$ cat src/rtl/serial_paralelo_rx.sv
// Deserializer for the PHY receive lane. It finds the byte boundary from the comma symbol and rebuilds MSB-first bytes.
// States: SEARCH = hunting for a comma in every window | ALIGN = confirming commas on boundaries | ACTIVE = locked, delivering bytes
module serial_paralelo_rx #(
    parameter logic [7:0]  COMMA     = 8'hBC,
    parameter int unsigned COMMA_CNT = 4
) (
    input  logic       clk_32f,
    input  logic       reset,
    input  logic       data_in,
    output logic [7:0] data_out,
    output logic       valid_out,
    output logic       byte_strobe,
    output logic       active
);
    typedef enum logic [1:0] {
        SEARCH = 2'd0,
        ALIGN  = 2'd1,
        ACTIVE = 2'd2
    } state_t;

    localparam logic [3:0] CNT_TGT = 4'(COMMA_CNT);

    state_t     r_state, w_state_nxt;
    // The oldest bit of the shift register never reaches the window, so only seven bits are kept.
    logic [6:0] r_sr;
    logic [2:0] r_bit_cnt, w_bit_cnt_nxt;
    logic [3:0] r_comma_seen, w_comma_seen_nxt;
    logic [7:0] r_data_out, w_data_out_nxt;
    logic       r_valid_out, w_valid_nxt;
    logic       r_byte_strobe, w_strobe_nxt;
    logic       r_active, w_active_nxt;

    logic [7:0] w_win;
    logic       w_is_comma;
    logic       w_boundary;
    logic [3:0] w_seen_inc;

    assign w_win      = {r_sr, data_in};
    assign w_is_comma = (w_win == COMMA);
    assign w_boundary = (r_bit_cnt == 3'd7);
    assign w_seen_inc = (r_comma_seen >= CNT_TGT) ? CNT_TGT : (r_comma_seen + 4'd1);

    always_ff @(posedge clk_32f or negedge reset) begin
        if (!reset) begin
            r_state      <= SEARCH;
            r_sr         <= '0;
            r_bit_cnt    <= '0;
            r_comma_seen <= '0;
        end else begin
            r_state      <= w_state_nxt;
            r_sr         <= w_win[6:0];
            r_bit_cnt    <= w_bit_cnt_nxt;
            r_comma_seen <= w_comma_seen_nxt;
        end
    end

    always_comb begin
        w_state_nxt      = r_state;
        w_bit_cnt_nxt    = r_bit_cnt;
        w_comma_seen_nxt = r_comma_seen;
        case (r_state)
            SEARCH: begin
                if (w_is_comma) begin
                    w_bit_cnt_nxt    = 3'd0;
                    w_comma_seen_nxt = 4'd1;
                    w_state_nxt      = (CNT_TGT == 4'd1) ? ACTIVE : ALIGN;
                end
            end
            ALIGN: begin
                w_bit_cnt_nxt = r_bit_cnt + 3'd1;
                if (w_boundary) begin
                    if (w_is_comma) begin
                        w_comma_seen_nxt = w_seen_inc;
                        if (w_seen_inc == CNT_TGT) begin
                            w_state_nxt = ACTIVE;
                        end
                    end else begin
                        w_comma_seen_nxt = 4'd0;
                        w_state_nxt      = SEARCH;
                    end
                end
            end
            ACTIVE: begin
                w_bit_cnt_nxt = r_bit_cnt + 3'd1;
            end
            default: begin
                w_state_nxt = SEARCH;
            end
        endcase
    end

    always_comb begin
        w_data_out_nxt = r_data_out;
        w_valid_nxt    = r_valid_out;
        w_strobe_nxt   = 1'b0;
        w_active_nxt   = (w_state_nxt == ACTIVE);
        if ((r_state == ACTIVE) && w_boundary) begin
            w_strobe_nxt = 1'b1;
            if (w_is_comma) begin
                w_valid_nxt = 1'b0;
            end else begin
                w_valid_nxt    = 1'b1;
                w_data_out_nxt = w_win;
            end
        end
    end

    always_ff @(posedge clk_32f or negedge reset) begin
        if (!reset) begin
            r_data_out    <= '0;
            r_valid_out   <= 1'b0;
            r_byte_strobe <= 1'b0;
            r_active      <= 1'b0;
        end else begin
            r_data_out    <= w_data_out_nxt;
            r_valid_out   <= w_valid_nxt;
            r_byte_strobe <= w_strobe_nxt;
            r_active      <= w_active_nxt;
        end
    end

    assign data_out    = r_data_out;
    assign valid_out   = r_valid_out;
    assign byte_strobe = r_byte_strobe;
    assign active      = r_active;
endmodule

$ cat config.mk
export PLATFORM = asap7
export DESIGN_NAME = serial_paralelo_rx
export DESIGN_NICKNAME = d
export VERILOG_FILES = /design/src/rtl/serial_paralelo_rx.sv
export SDC_FILE = /design/constraint.sdc
export NUM_CORES = 1
export LEC_CHECK = 0
export BUFFER_PORTS_ARGS = -buffer_cell BUFx4_ASAP7_75t_R
export CELL_PAD_IN_SITES_DETAIL_PLACEMENT = 0
export CELL_PAD_IN_SITES_GLOBAL_PLACEMENT = 1
export CORE_MARGIN = 0.75
export CORE_UTILIZATION = 46
export CORNER = TC
export CTS_BUF_LIST = BUFx4_ASAP7_75t_R BUFx8_ASAP7_75t_R BUFx16f_ASAP7_75t_R
export DETAILED_ROUTE_END_ITERATION = 8
export PLACE_DENSITY = 0.88
export SYNTH_ARGS = -nofsm -noshare
export SYNTH_HDL_FRONTEND = slang
export SYNTH_SLANG_ARGS = --single-unit
$ cat constraint.sdc
# times in ps, capacitances in fF
create_clock -name clk_32f -period 340 [get_ports clk_32f]
set_input_delay 51 -clock clk_32f [delete_from_list [all_inputs] [get_ports clk_32f]]
set_output_delay 51 -clock clk_32f [all_outputs]
set_load 2 [all_outputs]
$ cat asap7_excerpts/config.mk
# Excerpt of asap7/config.mk
# The design's config.mk overrides what is set with ?=.
export DONT_USE_CELLS          = *x1p*_ASAP7* *xp*_ASAP7*
export DONT_USE_CELLS          += SDF* ICG*
export MIN_ROUTING_LAYER       ?= M2
export MIN_CLK_ROUTING_LAYER   ?= M4
export MAX_ROUTING_LAYER       ?= M7
$ cat asap7_excerpts/tech.lef
# Excerpt of asap7/lef/asap7_tech_1x_201209.lef
LAYER M2
  TYPE ROUTING ;
  DIRECTION HORIZONTAL ;
  WIDTH 0.018 ;
  PITCH 0.045 0.036 ;
END M2
LAYER M3
  TYPE ROUTING ;
  DIRECTION VERTICAL ;
  PITCH 0.036 ;
  WIDTH 0.018 ;
END M3
LAYER M4
  TYPE ROUTING ;
  DIRECTION HORIZONTAL ;
  PITCH 0.048 ;
  WIDTH 0.024 ;
END M4
LAYER M5
  TYPE ROUTING ;
  DIRECTION VERTICAL ;
  PITCH 0.048 ;
  WIDTH 0.024 ;
END M5
LAYER M6
  TYPE ROUTING ;
  DIRECTION HORIZONTAL ;
  PITCH 0.064 ;
  WIDTH 0.032 ;
END M6
LAYER M7
  TYPE ROUTING ;
  DIRECTION VERTICAL ;
  PITCH 0.064 ;
  WIDTH 0.032 ;
  TYPE ROUTING ;
  DIRECTION VERTICAL ;
END M7
# Excerpt of asap7/lef/asap7sc7p5t_28_R_1x_220121a.lef
SITE asap7sc7p5t
  CLASS CORE ;
  SIZE 0.054 BY 0.270 ;
END asap7sc7p5t
$ cat asap7_excerpts/setRC.tcl
# Excerpt of asap7/setRC.tcl
# kohm/um and fF/um, for estimates until the routed wires are extracted.
set_layer_rc -layer M2 -resistance 4.62311E-02 -capacitance 1.84542E-01
set_layer_rc -layer M3 -resistance 3.63251E-02 -capacitance 1.53955E-01
set_layer_rc -layer M4 -resistance 2.03083E-02 -capacitance 1.89434E-01
set_layer_rc -layer M5 -resistance 1.93005E-02 -capacitance 1.71593E-01
set_layer_rc -layer M6 -resistance 1.18619E-02 -capacitance 1.76146E-01
set_layer_rc -layer M7 -resistance 1.25311E-02 -capacitance 1.47030E-01
set_wire_rc -signal -resistance 3.23151E-02 -capacitance 1.73323E-01
set_wire_rc -clock -resistance 5.13971E-02 -capacitance 1.44549E-01
$ cat asap7_excerpts/cells.lib
/* Parts of the Liberty data used for synthesis and timing (excerpt, values as in the source).
   Cells: for some kinds of gate, the type with the most total area after synthesis (run 1). It also
   covers part of the worst setup path after synthesis (run 1). Some of that path's arcs have their
   delay table, with only the index points near the path's slews and loads. Where several tables fit
   an arc's edges, the slowest sets its delay; tables that set no delay on this path are left out.
   Further tables are examples, with their first few index points only. Units and nominal
   conditions, the same in each file, are given once. Other cells, attributes and tables are
   omitted. */
/* asap7/lib/NLDM/asap7sc7p5t_AO_RVT_TT_nldm_211120.lib.gz */
library (asap7sc7p5t_AO_RVT_TT_nldm_211120) {
  delay_model : table_lookup;
  capacitive_load_unit (1,ff);
  leakage_power_unit : "1pW";
  time_unit : "1ps";
  voltage_unit : "1V";
  input_threshold_pct_fall : 50;
  input_threshold_pct_rise : 50;
  nom_temperature : 25;
  nom_voltage : 0.7;
  output_threshold_pct_fall : 50;
  output_threshold_pct_rise : 50;
  slew_lower_threshold_pct_fall : 10;
  slew_lower_threshold_pct_rise : 10;
  slew_upper_threshold_pct_fall : 90;
  slew_upper_threshold_pct_rise : 90;
  operating_conditions (PVT_0P7V_25C) {
    process : 1;
    temperature : 25;
    voltage : 0.7;
  }
  lu_table_template (delay_template_7x7_x1) {
    variable_1 : input_net_transition;
    variable_2 : total_output_net_capacitance;
  }
  cell (AO21x2_ASAP7_75t_R) {
    area : 0.10206;
    pin (Y) {
      direction : output;
      function : "(A1 * A2) + (B)";
      max_capacitance : 92.16;
      timing () {
        related_pin : "B";
        timing_sense : positive_unate;
        timing_type : combinational;
        when : "(!A1 * A2)";
        cell_fall (delay_template_7x7_x1) {
          index_1 ("20, 40, 80");
          index_2 ("1.44, 2.88, 5.76");
          values ( \
            "29.1894, 32.6963, 38.4512", \
            "34.1224, 37.5864, 43.2999", \
            "41.351, 45.0152, 50.9748" \
          );
        }
      }
    }
    pin (A1) {
      direction : input;
      capacitance : 0.556339;
    }
    pin (A2) {
      direction : input;
      capacitance : 0.5718;
    }
    pin (B) {
      direction : input;
      capacitance : 0.572446;
    }
  }
}
/* asap7/lib/NLDM/asap7sc7p5t_INVBUF_RVT_TT_nldm_220122.lib.gz */
library (asap7sc7p5t_INVBUF_RVT_TT_nldm_211120) {
  cell (INVx1_ASAP7_75t_R) {
    area : 0.04374;
    leakage_power () {
      value : 51.1588;
    }
    pin (Y) {
      direction : output;
      function : "!A";
      max_capacitance : 46.08;
    }
    pin (A) {
      direction : input;
      capacitance : 0.619928;
    }
  }
}
/* asap7/lib/NLDM/asap7sc7p5t_OA_RVT_TT_nldm_211120.lib.gz */
library (asap7sc7p5t_OA_RVT_TT_nldm_211120) {
  lu_table_template (delay_template_7x7_x1) {
    variable_1 : input_net_transition;
    variable_2 : total_output_net_capacitance;
  }
  cell (OA21x2_ASAP7_75t_R) {
    area : 0.10206;
    leakage_power () {
      value : 177.822;
    }
    pin (Y) {
      direction : output;
      function : "(A1 * B) + (A2 * B)";
      max_capacitance : 92.16;
      timing () {
        related_pin : "B";
        timing_sense : positive_unate;
        timing_type : combinational;
        when : "(A1 * !A2)";
        cell_rise (delay_template_7x7_x1) {
          index_1 ("10, 20, 40");
          index_2 ("1.44, 2.88, 5.76");
          values ( \
            "22.9436, 26.6196, 33.0126", \
            "25.2324, 28.9025, 35.2839", \
            "29.2952, 33.0099, 39.4472" \
          );
        }
      }
    }
    pin (A1) {
      direction : input;
      capacitance : 0.554684;
    }
    pin (A2) {
      direction : input;
      capacitance : 0.584891;
    }
    pin (B) {
      direction : input;
      capacitance : 0.572654;
    }
  }
}
/* asap7/lib/NLDM/asap7sc7p5t_SEQ_RVT_TT_nldm_220123.lib */
library (asap7sc7p5t_SEQ_RVT_TT_nldm_220123) {
  lu_table_template (delay_template_7x7) {
    variable_1 : input_net_transition;
    variable_2 : total_output_net_capacitance;
  }
  power_lut_template (passive_power_template_7x1) {
    variable_1 : input_transition_time;
  }
  cell (DFFASRHQNx1_ASAP7_75t_R) {
    area : 0.37908;
    leakage_power () {
      value : 288.555;
    }
    pin (QN) {
      direction : output;
      function : "IQN";
      max_capacitance : 46.08;
      timing () {
        related_pin : "CLK";
        timing_sense : non_unate;
        timing_type : rising_edge;
        cell_fall (delay_template_7x7) {
          index_1 ("5, 10");
          index_2 ("2.88, 5.76");
          values ( \
            "67.2161, 80.6453", \
            "68.9454, 82.3745" \
          );
        }
      }
    }
    pin (CLK) {
      direction : input;
      capacitance : 0.462899;
      internal_power () {
        when : "(!D * !RESETN * !SETN * !QN)";
        rise_power (passive_power_template_7x1) {
          index_1 ("5, 10, 20");
          values ( \
            "0.267014, 0.264108, 0.259228" \
          );
        }
      }
    }
    pin (D) {
      direction : input;
      capacitance : 0.561679;
    }
    pin (RESETN) {
      direction : input;
      capacitance : 0.73979;
    }
    pin (SETN) {
      direction : input;
      capacitance : 1.07945;
    }
    ff (IQN,IQNN) {
      clear : "!SETN";
      clocked_on : "CLK";
      next_state : "!D";
      preset : "!RESETN";
    }
  }
}
/* asap7/lib/NLDM/asap7sc7p5t_SIMPLE_RVT_TT_nldm_211120.lib.gz */
library (asap7sc7p5t_SIMPLE_RVT_TT_nldm_211120) {
  lu_table_template (delay_template_7x7_x1) {
    variable_1 : input_net_transition;
    variable_2 : total_output_net_capacitance;
  }
  cell (NAND2x1_ASAP7_75t_R) {
    area : 0.08748;
    pin (Y) {
      direction : output;
      function : "(!A) + (!B)";
      max_capacitance : 46.08;
      timing () {
        related_pin : "B";
        timing_sense : negative_unate;
        timing_type : combinational;
        cell_rise (delay_template_7x7_x1) {
          index_1 ("10, 20, 40");
          index_2 ("0.72, 1.44");
          values ( \
            "10.162, 13.1686", \
            "13.3084, 16.7799", \
            "17.7759, 22.5123" \
          );
        }
      }
    }
    pin (A) {
      direction : input;
      capacitance : 0.990183;
    }
    pin (B) {
      direction : input;
      capacitance : 0.990331;
    }
  }
  cell (OR3x1_ASAP7_75t_R) {
    area : 0.08748;
    pin (Y) {
      direction : output;
      function : "(A) + (B) + (C)";
      max_capacitance : 46.08;
      timing () {
        related_pin : "B";
        timing_sense : positive_unate;
        timing_type : combinational;
        cell_fall (delay_template_7x7_x1) {
          index_1 ("20, 40, 80");
          index_2 ("0.72, 1.44, 2.88");
          values ( \
            "30.9661, 34.5532, 40.4876", \
            "35.4464, 39.0772, 45.0603", \
            "42.1911, 46.0072, 52.2006" \
          );
        }
      }
    }
    pin (A) {
      direction : input;
      capacitance : 0.591509;
    }
    pin (B) {
      direction : input;
      capacitance : 0.553062;
    }
    pin (C) {
      direction : input;
      capacitance : 0.553348;
    }
  }
}
## Word level (Yosys, flattened, before mapping)

Cells that the tools add are included.

| operators by class | value |
|---|---|
| $add $sub $neg | 2 |
| $mul | 0 |
| div/mod/pow operators | 0 |
| magnitude comparators | 1 |
| equal/unequal tests | 8 |
| shift operators | 0 |
| muxes and demuxes | 14 |
| bitwise operators | 1 |
| reductions and logical operators | 8 |

Operators by type and width:

| operator | count |
|---|---|
| $mux 4 | 4 |
| $eq 8x8->1 const B | 1 |
| $mux 2 | 4 |
| $pmux 4 s2 | 1 |
| $pmux 2 s3 | 1 |
| $pmux 3 s2 | 1 |
| $add 4x1->4 const B | 1 |
| $eq 2x2->1 const B | 2 |
| $eq 4x3->1 const B | 1 |
| $ge 4x3->1 const B | 1 |
| $ne 2x2->1 const B | 2 |
| $reduce_and 2->1 | 2 |
| $reduce_bool 2->1 | 2 |
| $add 3x1->3 const B | 1 |
| $eq 3x3->1 const B | 1 |
| $mux 3 | 1 |
| $reduce_and 3->1 | 1 |
| $eq 2x1->1 const B | 1 |
| $logic_not 2->1 | 1 |
| $mux 1 | 2 |
| $reduce_or 2->1 | 1 |
| $logic_and 1x1->1 | 1 |
| $not 1->1 | 1 |

| storage, ports and cells | value |
|---|---|
| bits in registers | 27 |
| latch bits | 0 |
| memory bits (writable) | 0 |
| ROM bits | 0 |
| input port bits | 3 |
| word-level logic and storage cells | 42 |
| memories | 0 |

## Logic depth before layout (Yosys ltp)

Gate-level depths: netlist (run 1).

| logic depth | value |
|---|---|
| depth in word-level cells | 8 |
| depth in mapped cells | 6 |
| gate-level depth less buffers | 5 |

## Worst setup path before layout (run 1)

Ideal clock, no wire load.

| timing | value |
|---|---|
| path type | reg-to-reg |
| from | register r_bit_cnt[0] |
| to | register r_data_out[0] (netlist: data_out[0]) |
| library setup time | 18.8 ps |
| arrival time | 236.5 ps |
| data required time | 321.2 ps |
| path slack | 84.7 ps |
| cell stages (with the launch flop) | 6 |
| path buffers | 0 |
| clock period less this slack | 255.3 ps |
| cells stage by stage | DFFASRHQNx1 OR3x1 OR3x2 AO21x2 NAND2x1 OA21x2 |

| on the way | value |
|---|---|
| word-level cells in the longest chain between the ends | 3 |

RTL lines:

| what | line | text |
|---|---|---|
| start, declared | 26 | `logic [2:0] r_bit_cnt, w_bit_cnt_nxt;` |
| start signal, assigned | 52 | `r_bit_cnt <= w_bit_cnt_nxt;` |
| $eq 3x3->1 | 40 | `assign w_boundary = (r_bit_cnt == 3'd7);` |
| $logic_and 1x1->1 | 97 | `if ((r_state == ACTIVE) && w_boundary) begin` |
| $reduce_and 2->1 (no source line) | n/a |  |
| end signal, assigned | 115 | `r_data_out <= w_data_out_nxt;` |
| end, declared | 28 | `logic [7:0] r_data_out, w_data_out_nxt;` |

No other way between the ends.
A chain may end at the register's enable or synchronous reset.

## Worst setup path after layout (run 1)

| timing | value |
|---|---|
| from | register r_bit_cnt[0] |
| to | register r_data_out[6] (netlist: data_out[6]) |

Same word-level chain as after synthesis.

## Cells and area after synthesis (run 1), for the excerpt's cell types

Instances and area:

| library cell | count | area (um^2) |
|---|---|---|
| DFFASRHQNx1 | 25 | 9.477 |
| OA21x2 | 11 | 1.123 |
| INVx1 | 25 | 1.094 |
| NAND2x1 | 7 | 0.612 |
| OR3x1 | 4 | 0.350 |
| AO21x2 | 1 | 0.102 |
| other types (16) | 38 | 3.805 |
| total | 111 | 16.563 |

## Cell delays on the worst setup path before layout (run 1)

Ideal clock, no wire load.

| start of the path | value |
|---|---|
| path type | reg-to-reg |
| clock arrival at the launching flip-flop | 0.0 ps |

Arc by arc:

| library cell | pins | edges | input slew (ps) | fanout | output load (fF) | cell delay (ps) | arrival at the output (ps) |
|---|---|---|---|---|---|---|---|
| DFFASRHQNx1 | CLK -> QN | rise -> fall | 0.0 | 5 | 3.67 | 69.1 | 69.1 |
| OR3x1 | B -> Y | fall -> fall | 43.2 | 5 | 2.57 | 44.3 | 113.5 |
| OR3x2 | C -> Y | fall -> fall | 24.6 | 8 | 5.51 | 49.3 | 162.7 |
| AO21x2 | B -> Y | fall -> fall | 28.4 | 6 | 4.73 | 38.4 | 201.2 |
| NAND2x1 | B -> Y | fall -> rise | 22.2 | 1 | 0.57 | 13.1 | 214.2 |
| OA21x2 | B -> Y | rise -> rise | 16.9 | 1 | 0.56 | 22.3 | 236.5 |

| at the end point | value |
|---|---|
| arrival time | 236.5 ps |
| data required time | 321.2 ps |
| path slack | 84.7 ps |

==> results of run 1 <==
power breakdown:
| part | internal [mW] | switching (mW) | total, mW |
|---|---|---|---|
| Clock | 0.0176 | 0.0273 | 0.0449 |
| Combinational | 0.00502 | 0.00770 | 0.0127 |
| Sequential | 0.0657 | 0.00142 | 0.0671 |
path summary, 6_finish.rpt:
| path | startpoint | to | slack, ps | depth (start not counted) |
|---|---|---|---|---|
| max in group asynchronous | reset | data_out[0]$_DFFE_PN0P_ | 319 | 1 |
| min | reset | data_out[4]$_DFFE_PN0P_ | 0.9 | 1 |
| max reg2reg | r_bit_cnt[0]$_DFFE_PN0P_ | data_out[6]$_DFFE_PN0P_ | 65 | 5 |
| max | r_bit_cnt[0]$_DFFE_PN0P_ | data_out[6]$_DFFE_PN0P_ | 65 | 5 |
| min reg2reg | r_sr[5]$_DFF_PN0_ | r_sr[6]$_DFF_PN0_ | 56 | 1 |
| min in group clk_32f | data_in | r_sr[0]$_DFF_PN0_ | 4 | 1 |
flip-flops by register name (all words and copies together), names as in the netlist:
| signal | count |
|---|---|
| data_out | 8 |
| r_sr | 7 |
| r_bit_cnt | 3 |
| r_comma_seen | 3 |
| active | 1 |
| byte_strobe | 1 |
| r_state | 1 |
| valid_out | 1 |
through the flow:
step / setup slack, ps / instances / hold WS (ps)
3_5_place_dp: 72.09 / 191 / 57.34
3_3_place_gp: 76.65 / 191 / 57.74
2_1_floorplan: 84.66 / 135 / 29.84
4_1_cts: 65.19 / 195 / 1.366
5_1_grt: 57.49 / 195 / 0.6581
6_report: 65.33 / 195 / 0.9217
logic make-up after synthesis:
family,after synthesis,synth area share
simple gates,31,0.1708
compound gates,26,0.1690
buf+inv,27,0.07570
other cells,1,0.002641
xor+xnor,1,0.009683
flops,25,0.5722
cell usage in the layout, fill, tap and decap left out:
cell / count
DFFASRHQNx1: 25
INVx3: 1
AND4x1: 4
AO32x1: 2
OA33x2: 1
INVx1: 25
AND2x2: 5
OAI21x1: 5
OA211x2: 2
OR4x1: 3
AOI21x1: 1
NOR2x1: 1
BUFx4: 16
OA21x2: 11
XNOR2x2: 1
INVx4: 1
AO21x2: 1
NAND2x1: 7
OR2x2: 6
OR3x1: 4
OR3x2: 1
AO21x1: 3
TIEHIx1: 25
per-layer routing:
layer,up-vias,track usage
M6,0,0
M5,0,0.02184
M1,413,-
M4,15,0.01326
M2,589,0.1237
M7,-,0
M3,38,0.1377
cell type report:
class	instances	share of cell area
inverters	26	0.05682
multi-input cells	58	0.2820
repair buffers	13	0.06463
well taps	44	0.06250
clock inverters	1	0.004261
flip-flops and latches	25	0.4616
clock buffers	3	0.01491
tie cells	25	0.05327
critical path, delay by kind of cell (launching register included):
family / cells / cell delay, ps
simple gates: 3 / 113
flops: 1 / 81
compound gates: 2 / 63
==> run_results.csv, run 1 <==
group,metric,value,unit
yosys,async_reset_ff_frac,1.000,
sta,finalHoldViolations,0,
sta,slew_viol_final,0,
die,rows,22,
sta,skew,2.999,ps
yosys,yosysSeqAreaShare,0.5722,
route,top_layer_used,"M5",
clocking,cts-hold-fix-buffers,0,
power,ir_drop,0.002349,V
clocking,insertion_delay,54,ps
route,ant_nets,0,
sta,rsz0062_at_grt,"false",
place,gp_congestion,0.4808,
yosys,synth_cell_types,22,
cells_and_area,final_util,0.5766,
sta,fmax,3.641,GHz
critical_path,crit_required,379,ps
route,drc,0,
critical_path,cp-start-kind,"register",
route,drt_iter0_markers,22,
sta,setup_viol,0,
yosys,synthCells,111,
clocking,clock_sink_count,25,
die,die-area,56.25,sq um
route,vias,1055,
worst_hold_path,hold_path_class,"input pin to asynchronous set/reset pin",
sta,fin_crit_sh,0.8078,
clocking,cts_setup_buffers,0,
critical_path,cpMaxStageDelayCell,"DFFASRHQNx1",
job,maxCapViolCount,0,
yosys,synth_top_area_cell,"DFFASRHQNx1",
cells_and_area,area_delta_synth_final,23.94,%
critical_path,endpoint_kind,"register",
die,die_height,7.500,um
route,route.m4.wl,10,um
power,finalPower,124.8,uW
cells_and_area,fin_area,20.53,sq um
yosys,netlist_top_cells_count,"DFFASRHQNx1 (25), INVx1 (25), OA21x2 (11)",
place,place_area,20.14,sq um
route,wl_m3,138,um
critical_path,cp_max_fo,8,
route,wl_per_cell,1.303,um
cells_and_area,drive_gt1_frac,0.3046,
grt,grtUsageTotal,0.06135,
cells_and_area,layout.nets,155,
die,core_area,35.60,sq um
grt,overflow,0,
yosys,netlist_top_cells_area,"DFFASRHQNx1 (57%), OA21x2 (6.8%), INVx1 (6.6%), NAND2x1 (3.7%), OAI21x1 (3.5%)",
cells_and_area,regArea,9.477,sq um
clocking,cts_tree,"done",
die,ios,14,
yosys,syn_avg_cell_area,0.1492,sq um
yosys,synth_warnings,1,
yosys,synth_top_area_share,0.5722,
place,numPortBuffers,13,
place,post-dp-hpwl,197.2,um
clocking,clockRootBuffer,"BUFx4",
die,initial_core_util,0.4652,
sta,tns,0,ps
sta,slew_headroom,0.7503,
route,totalWireLength,254,um
clocking,ctsResizeCount,0,
power,p_leak,14.47,nW
yosys,ys_ff_latch,25,
critical_path,setup.worst_path.class,"register to register",
yosys,synth_area,16.56,sq um
grt,grt_max_degree,26,
route,vias_per_cell,5.410,
critical_path,cp_cell_sequence,"OR3x1, OR3x2, AO21x2, NAND2x1, OA21x2",
cells_and_area,antennaDiodeCount,0,
die,die_w,7.500,um
grt,grt_pass1_wl,441,um
critical_path,cp_slowest_stage_delay,81,ps
clocking,clk_pin_slew,27,ps
route,wl_m2,98,um
sta,period_needed,274.7,ps
clocking,numCtsBuffers,3,
yosys,ys.flop_type,"DFFASRHQNx1",
clocking,clockBufferDepth,2,
sta,tightest_slew,79.90,ps
cells_and_area,nFillCells,191,
route,dr.pass1.iters,2,
cells_and_area,multi_input_area,5.788,sq um
grt,grt_pass1_vias,1080,
critical_path,critPathArrivalTime,313,ps
outcome,status,"completed",
power,p_per_area,6078,mW/mm^2
clocking,cts_htree_levels,1,
Note: power is estimated with default switching activity, not from simulation.
==> run 2: changes to the inputs <==
--- a/config.mk
+++ b/config.mk
@@ -9,11 +9,11 @@
 export CELL_PAD_IN_SITES_DETAIL_PLACEMENT = 0
 export CELL_PAD_IN_SITES_GLOBAL_PLACEMENT = 1
 export CORE_MARGIN = 0.75
-export CORE_UTILIZATION = 46
+export CORE_UTILIZATION = 42
 export CORNER = TC
 export CTS_BUF_LIST = BUFx4_ASAP7_75t_R BUFx8_ASAP7_75t_R BUFx16f_ASAP7_75t_R
 export DETAILED_ROUTE_END_ITERATION = 8
-export PLACE_DENSITY = 0.88
+export PLACE_DENSITY = 0.85
 export SYNTH_ARGS = -nofsm -noshare
 export SYNTH_HDL_FRONTEND = slang
 export SYNTH_SLANG_ARGS = --single-unit
==> constraint.sdc (replaced) <==
# times in ps, capacitances in fF
create_clock -name clk_32f -period 240 [get_ports clk_32f]
set_input_delay 36 -clock clk_32f [delete_from_list [all_inputs] [get_ports clk_32f]]
set_output_delay 36 -clock clk_32f [all_outputs]
set_load 2 [all_outputs]
==> run 2 against run 1 <==
Compared with the run above: clock power increased by 35%; first-iteration DRC count increased by 50%; die area increased by 7.6%; largest power group unchanged; highest routed layer unchanged; count of clock-buffer cells in the layout unchanged; cell count increased by 8.7%.
==> run_results.csv, run 2 (synthesized netlist as in run 1, its figures left out) <==
group,metric,value,unit
place,post-dp-hpwl,210.5,um
outcome,status,"completed",
grt,overflow,0,
critical_path,cp_max_fo,6,
cells_and_area,antennaDiodeCount,0,
power,ir_drop,0.002676,V
critical_path,cpMaxStageDelayCell,"DFFASRHQNx1",
clocking,cts_tree,"done",
critical_path,cp_slowest_stage_delay,67,ps
critical_path,cp_top_family,"simple AND/OR/NAND/NOR gates",
die,rows,23,
route,vias,1127,
cells_and_area,largest_reg_flops,8,
critical_path,cp-start-kind,"register",
die,die-area,60.51,sq um
critical_path,critPathArrivalTime,279,ps
sta,slew_headroom,0.7872,
sta,tightest_slew,68.08,ps
die,initial_core_util,0.4258,
sta,period_needed,239.7,ps
worst_hold_path,hold_path_class,"input pin to asynchronous set/reset pin",
power,p_leak,17.54,nW
die,die_w,7.779,um
clocking,insertion_delay,54,ps
clocking,numCtsBuffers,3,
cells_and_area,drive_gt1_frac,0.3735,
sta,setup_viol,0,
cells_and_area,nFillCells,207,
route,ant_nets,0,
grt,grt_pass1_vias,1104,
critical_path,crit_required,279,ps
route,wl_per_cell,1.283,um
job,maxCapViolCount,0,
critical_path,rrSetupSlack,0.3,ps
grt,grt_max_degree,26,
sta,slew_viol_final,0,
critical_path,crit_buf_inv,0,
sta,fmax,4.172,GHz
sta,finalHoldViolations,0,
sta,fin_crit_sh,0.9988,
power,p_per_area,7955,mW/mm^2
clocking,clockBufferDepth,2,
route,vias_per_cell,5.316,
grt,grtUsageTotal,0.06224,
place,gp_congestion,0.4970,
clocking,cts_htree_levels,1,
critical_path,r2r-end,"data_out[6]$_DFFE_PN0P_",
place,numPortBuffers,13,
clocking,clock_sink_count,25,
critical_path,reg2reg_depth,5,
grt,grt_pass1_wl,474,um
cells_and_area,final_util,0.5648,
critical_path,worstReg2RegStart,"r_bit_cnt[1]$_DFFE_PN0P_",
route,totalWireLength,272,um
die,die_height,7.779,um
route,drt_iter0_markers,33,
critical_path,cp_cell_sequence,"OR3x1, OR3x2, AO21x2, NAND2x1, OA21x2",
die,core_area,38.90,sq um
cells_and_area,mostFrequentLayoutCells,"INVx1 (25), DFFASRHQNx1 (25), TIEHIx1 (25), BUFx4 (16), BUFx3 (12)",
cells_and_area,regArea,9.477,sq um
critical_path,cp.depth,5,
die,ios,14,
critical_path,endpoint_kind,"register",
cells_and_area,area_delta_synth_final,32.66,%
route,dr.pass1.iters,3,
cells_and_area,multi_input_area,5.861,sq um
clocking,clk_pin_slew,26,ps
sta,skew,3.496,ps
critical_path,setup.worst_path.class,"register to register",
cells_and_area,layout.nets,170,
clocking,clockRootBuffer,"BUFx4",
sta,rsz0062_at_grt,"true",
sta,tns,0,ps
route,drc,0,
-- run 2: cell count changes in the layout (fill, tap and decap cells not counted), sizes merged --
cell / before / now
BUF: 16 / 31
-- run 2: layout make-up --
| type | count | share of cell area |
|---|---|---|
| clock buffer | 3 | 0.01393 |
| clock inverter | 1 | 0.002654 |
| inverter | 26 | 0.05309 |
| multi-input combinational | 58 | 0.2668 |
| sequential | 25 | 0.4313 |
| tap | 46 | 0.06105 |
| tie | 25 | 0.04977 |
| timing repair buffer | 28 | 0.1214 |
-- run 2: per-layer routing --
| layer | vias up | wire (um) | global-route usage |
|---|---|---|---|
| M2 | 633 | 114 | 0.1448 |
| M5 | 0 | 9 | 0.01863 |
| M6 | 0 | 0 | 0 |
| M4 | 10 | 18 | 0.01696 |
| M1 | 443 | - | - |
| M7 | - | 0 | 0 |
| M3 | 41 | 131 | 0.1246 |
-- run 2: worst max path at each step --
| stage | startpoint | end |
|---|---|---|
| detailed placement | r_bit_cnt[2]$_DFFE_PN0P_ | data_out[6]$_DFFE_PN0P_ |
| global placement | r_bit_cnt[2]$_DFFE_PN0P_ | data_out[6]$_DFFE_PN0P_ |
| CTS | r_bit_cnt[1]$_DFFE_PN0P_ | data_out[6]$_DFFE_PN0P_ |
| floorplan | r_bit_cnt[0]$_DFFE_PN0P_ | data_out[0]$_DFFE_PN0P_ |
| global route | r_bit_cnt[1]$_DFFE_PN0P_ | data_out[6]$_DFFE_PN0P_ |
| finish | r_bit_cnt[1]$_DFFE_PN0P_ | data_out[6]$_DFFE_PN0P_ |
-- run 2: report_power, final --
group	switching [mW]	internal (mW)
clock network	0.0369	0.0239
logic	0.0110	0.00786
registers	0.00198	0.0931
-- run 2: worst reg2reg max path, stage by stage, from the launching register on --
cell,delay (ps)
DFFASRHQNx1,67
OR3x1,38
OR3x2,43
AO21x2,40
NAND2x1,15
OA21x2,23
-- run 2: what timing repair did --
| item | in CTS | in global routing |
|---|---|---|
| endpoints found under the setup margin | 0 | 9 |
| hold buffers | 2 | 0 |
| setup buffers | 0 | 1 |
| hold endpoints to repair | 26 | 0 |
| resized for setup | 0 | 1 |
-- run 2: metrics by stage --
step	setup WS, ps	total power [mW]	hold WS (ps)	instance area [sq um]	instances
2_1_floorplan	-15.04	0.1079	14.84	17.67	135
3_3_place_gp	5.649	0.1161	49.71	21.36	205
3_5_place_dp	5.622	0.1162	49.37	21.36	205
4_1_cts	0.4756	0.1767	2.910	21.87	211
5_1_grt	-2.938	0.1812	2.308	21.97	212
6_report	0.2824	0.1748	0.6237	21.97	212
==> run 3: changes to the inputs <==
--- a/config.mk
+++ b/config.mk
@@ -9,11 +9,12 @@
 export CELL_PAD_IN_SITES_DETAIL_PLACEMENT = 0
 export CELL_PAD_IN_SITES_GLOBAL_PLACEMENT = 1
 export CORE_MARGIN = 0.75
-export CORE_UTILIZATION = 42
+export CORE_UTILIZATION = 50
 export CORNER = TC
 export CTS_BUF_LIST = BUFx4_ASAP7_75t_R BUFx8_ASAP7_75t_R BUFx16f_ASAP7_75t_R
 export DETAILED_ROUTE_END_ITERATION = 8
-export PLACE_DENSITY = 0.85
+export HOLD_SLACK_MARGIN = 2.0
+export PLACE_DENSITY = 0.93
 export SYNTH_ARGS = -nofsm -noshare
 export SYNTH_HDL_FRONTEND = slang
 export SYNTH_SLANG_ARGS = --single-unit
==> constraint.sdc (replaced) <==
# times in ps, capacitances in fF
create_clock -name clk_32f -period 290 [get_ports clk_32f]
set_input_delay 43.5 -clock clk_32f [delete_from_list [all_inputs] [get_ports clk_32f]]
set_output_delay 43.5 -clock clk_32f [all_outputs]
set_load 2 [all_outputs]
==> run 3 against run 2 <==
Compared with the run above: core utilization up 8.2 points; non-clock buffer count is 9 lower; setup slack better by 34 ps; first-iteration DRC count shrank 58%; cell count down 6.1%; hold slack better by 8.9 ps; clock skew is 0.90 ps lower; combinational power is 19% lower; critical path depth unchanged; critical path type unchanged; largest power group unchanged; highest routed layer unchanged.
==> run_results.csv, run 3 (synthesized netlist as in run 1, its figures left out) <==
group,metric,value,unit
power,finalPower,147.7,uW
sta,fmax,3.910,GHz
sta,slew_headroom,0.7417,
die,initial_core_util,0.5103,
place,dp.cells,193,
cells_and_area,largest_reg_flops,8,
power,p_switching,39.38,uW
clocking,cts_tree,"done",
route,wl_m3,143,um
grt,grt_pass1_wl,456,um
cells_and_area,fin_area,20.98,sq um
route,drc,0,
grt,overflow,0,
worst_hold_path,hold_path_class,"input pin to asynchronous set/reset pin",
die,core_area,32.46,sq um
power,p_comb_frac,0.104,
critical_path,rrSetupSlack,34,ps
clocking,clockRootBuffer,"BUFx4",
cells_and_area,antennaDiodeCount,0,
place,dp_worst_setup_slack,34.31,ps
cells_and_area,nFillCells,173,
place,place_area,20.43,sq um
critical_path,crit_required,328,ps
sta,skew,2.591,ps
power,p_seq_frac,0.534,
clocking,clk_pin_slew,25,ps
clocking,clockBufferDepth,2,
grt,grtUsageTotal,0.07022,
route,dr.pass1.iters,2,
power,swShare,0.2667,
place,post-dp-hpwl,210.9,um
sta,tns,0,ps
power,p_per_area,7038,mW/mm^2
place,numPortBuffers,13,
die,ios,14,
power,clkPwrFrac,0.362,
job,maxCapViolCount,0,
sta,setup_viol,0,
cells_and_area,regArea,9.477,sq um
critical_path,setup.worst_path.class,"register to register",
outcome,status,"completed",
die,rows,21,
route,drt_iter0_markers,14,
cells_and_area,area_delta_synth_final,26.67,%
critical_path,endpoint_kind,"register",
grt,grt_max_degree,26,
critical_path,r2r-end,"r_comma_seen[2]$_DFFE_PN0P_",
route,vias,1073,
die,die-area,52.64,sq um
critical_path,cp-start-kind,"register",
sta,finalHoldViolations,0,
sta,rsz0062_at_grt,"false",
route,vias_per_cell,5.392,
clocking,insertion_delay,53,ps
critical_path,reg2reg_depth,5,
die,die_w,7.255,um
power,ir_drop,0.005474,V
power,p_int,108.3,uW
sta,tightest_slew,82.65,ps
sta,hold_slack,9.484,ps
cells_and_area,final_util,0.6465,
route,wl_per_cell,1.332,um
critical_path,critPathArrivalTime,294,ps
sta,period_needed,255.8,ps
grt,grt_pass1_vias,1043,
cells_and_area,layout.nets,161,
power,p_leak,15.46,nW
route,totalWireLength,265,um
clocking,clock_sink_count,25,
sta,fin_ws,34.23,ps
route,ant_nets,0,
clocking,cts_htree_levels,1,
cells_and_area,multi_input_area,5.788,sq um
route,wl_m2,93,um
cells_and_area,mostFrequentLayoutCells,"INVx1 (25), DFFASRHQNx1 (25), TIEHIx1 (25), BUFx4 (17), OA21x2 (11)",
route,route.m4.wl,20,um
place,gp_congestion,0.5170,
sta,fin_crit_sh,0.8820,
critical_path,worstReg2RegStart,"active$_DFF_PN0_",
cells_and_area,instances_no_fill,199,
die,die_height,7.255,um
sta,slew_viol_final,0,
cells_and_area,drive_gt1_frac,0.3312,
clocking,numCtsBuffers,3,
critical_path,cp_max_fo,9,
run 3: cell count changes in the layout (fill, tap and decap cells not counted), sizes merged:
cell,previous run,this run
BUF,31,23
INV,27,26
run 3: power groups by stage:
stage | Sequential [mW] | Clock [mW] | Combinational, mW
CTS | 0.0789 | 0.0539 | 0.0154
global placement | 0.0810 | 0 | 0.0147
global route | 0.0791 | 0.0570 | 0.0165
finish | 0.0789 | 0.0535 | 0.0153
floorplan | 0.0808 | 0 | 0.00851
detailed placement | 0.0811 | 0 | 0.0149
run 3: area by class of cell:
class	count	share of cell area
Sequential cell	25	0.4517
Tie cell	25	0.05212
Clock buffer	4	0.01946
Tap cell	42	0.05837
Multi-Input combinational cell	58	0.2759
Inverter	26	0.05559
Timing Repair Buffer	19	0.08687
run 3: worst max-delay path by stage:
stage | slack [ps] | cells after the start | endpoint | from
after floorplan | 35 | 5 | data_out[0]$_DFFE_PN0P_ | r_bit_cnt[0]$_DFFE_PN0P_
after global placement | 36 | 5 | r_comma_seen[2]$_DFFE_PN0P_ | active$_DFF_PN0_
after detailed placement | 34 | 5 | r_comma_seen[2]$_DFFE_PN0P_ | active$_DFF_PN0_
after CTS | 35 | 5 | r_comma_seen[2]$_DFFE_PN0P_ | active$_DFF_PN0_
after global routing | 26 | 5 | r_comma_seen[2]$_DFFE_PN0P_ | active$_DFF_PN0_
final | 34 | 5 | r_comma_seen[2]$_DFFE_PN0P_ | active$_DFF_PN0_
run 3: per-layer routing:
metal | GRT usage | vias up | part of all wire
M1 | - | 425 | -
M2 | 0.1522 | 583 | 0.35
M3 | 0.1515 | 53 | 0.54
M4 | 0.01391 | 12 | 0.075
M5 | 0.02602 | 0 | 0.030
M6 | 0 | 0 | 0
M7 | 0 | - | 0
run 3: timing repair:
item,4_1_cts,5_1_grt
gates resized for setup,0,0
endpoints found under the hold margin,26,0
hold buffers,2,0
setup buffers,0,0
run 3: critical path: stages (launching register included):
cell	delay, ps
DFFASRHQNx1	94
AND2x2	42
INVx1	10
OA33x2	46
OR3x1	35
AOI21x1	13
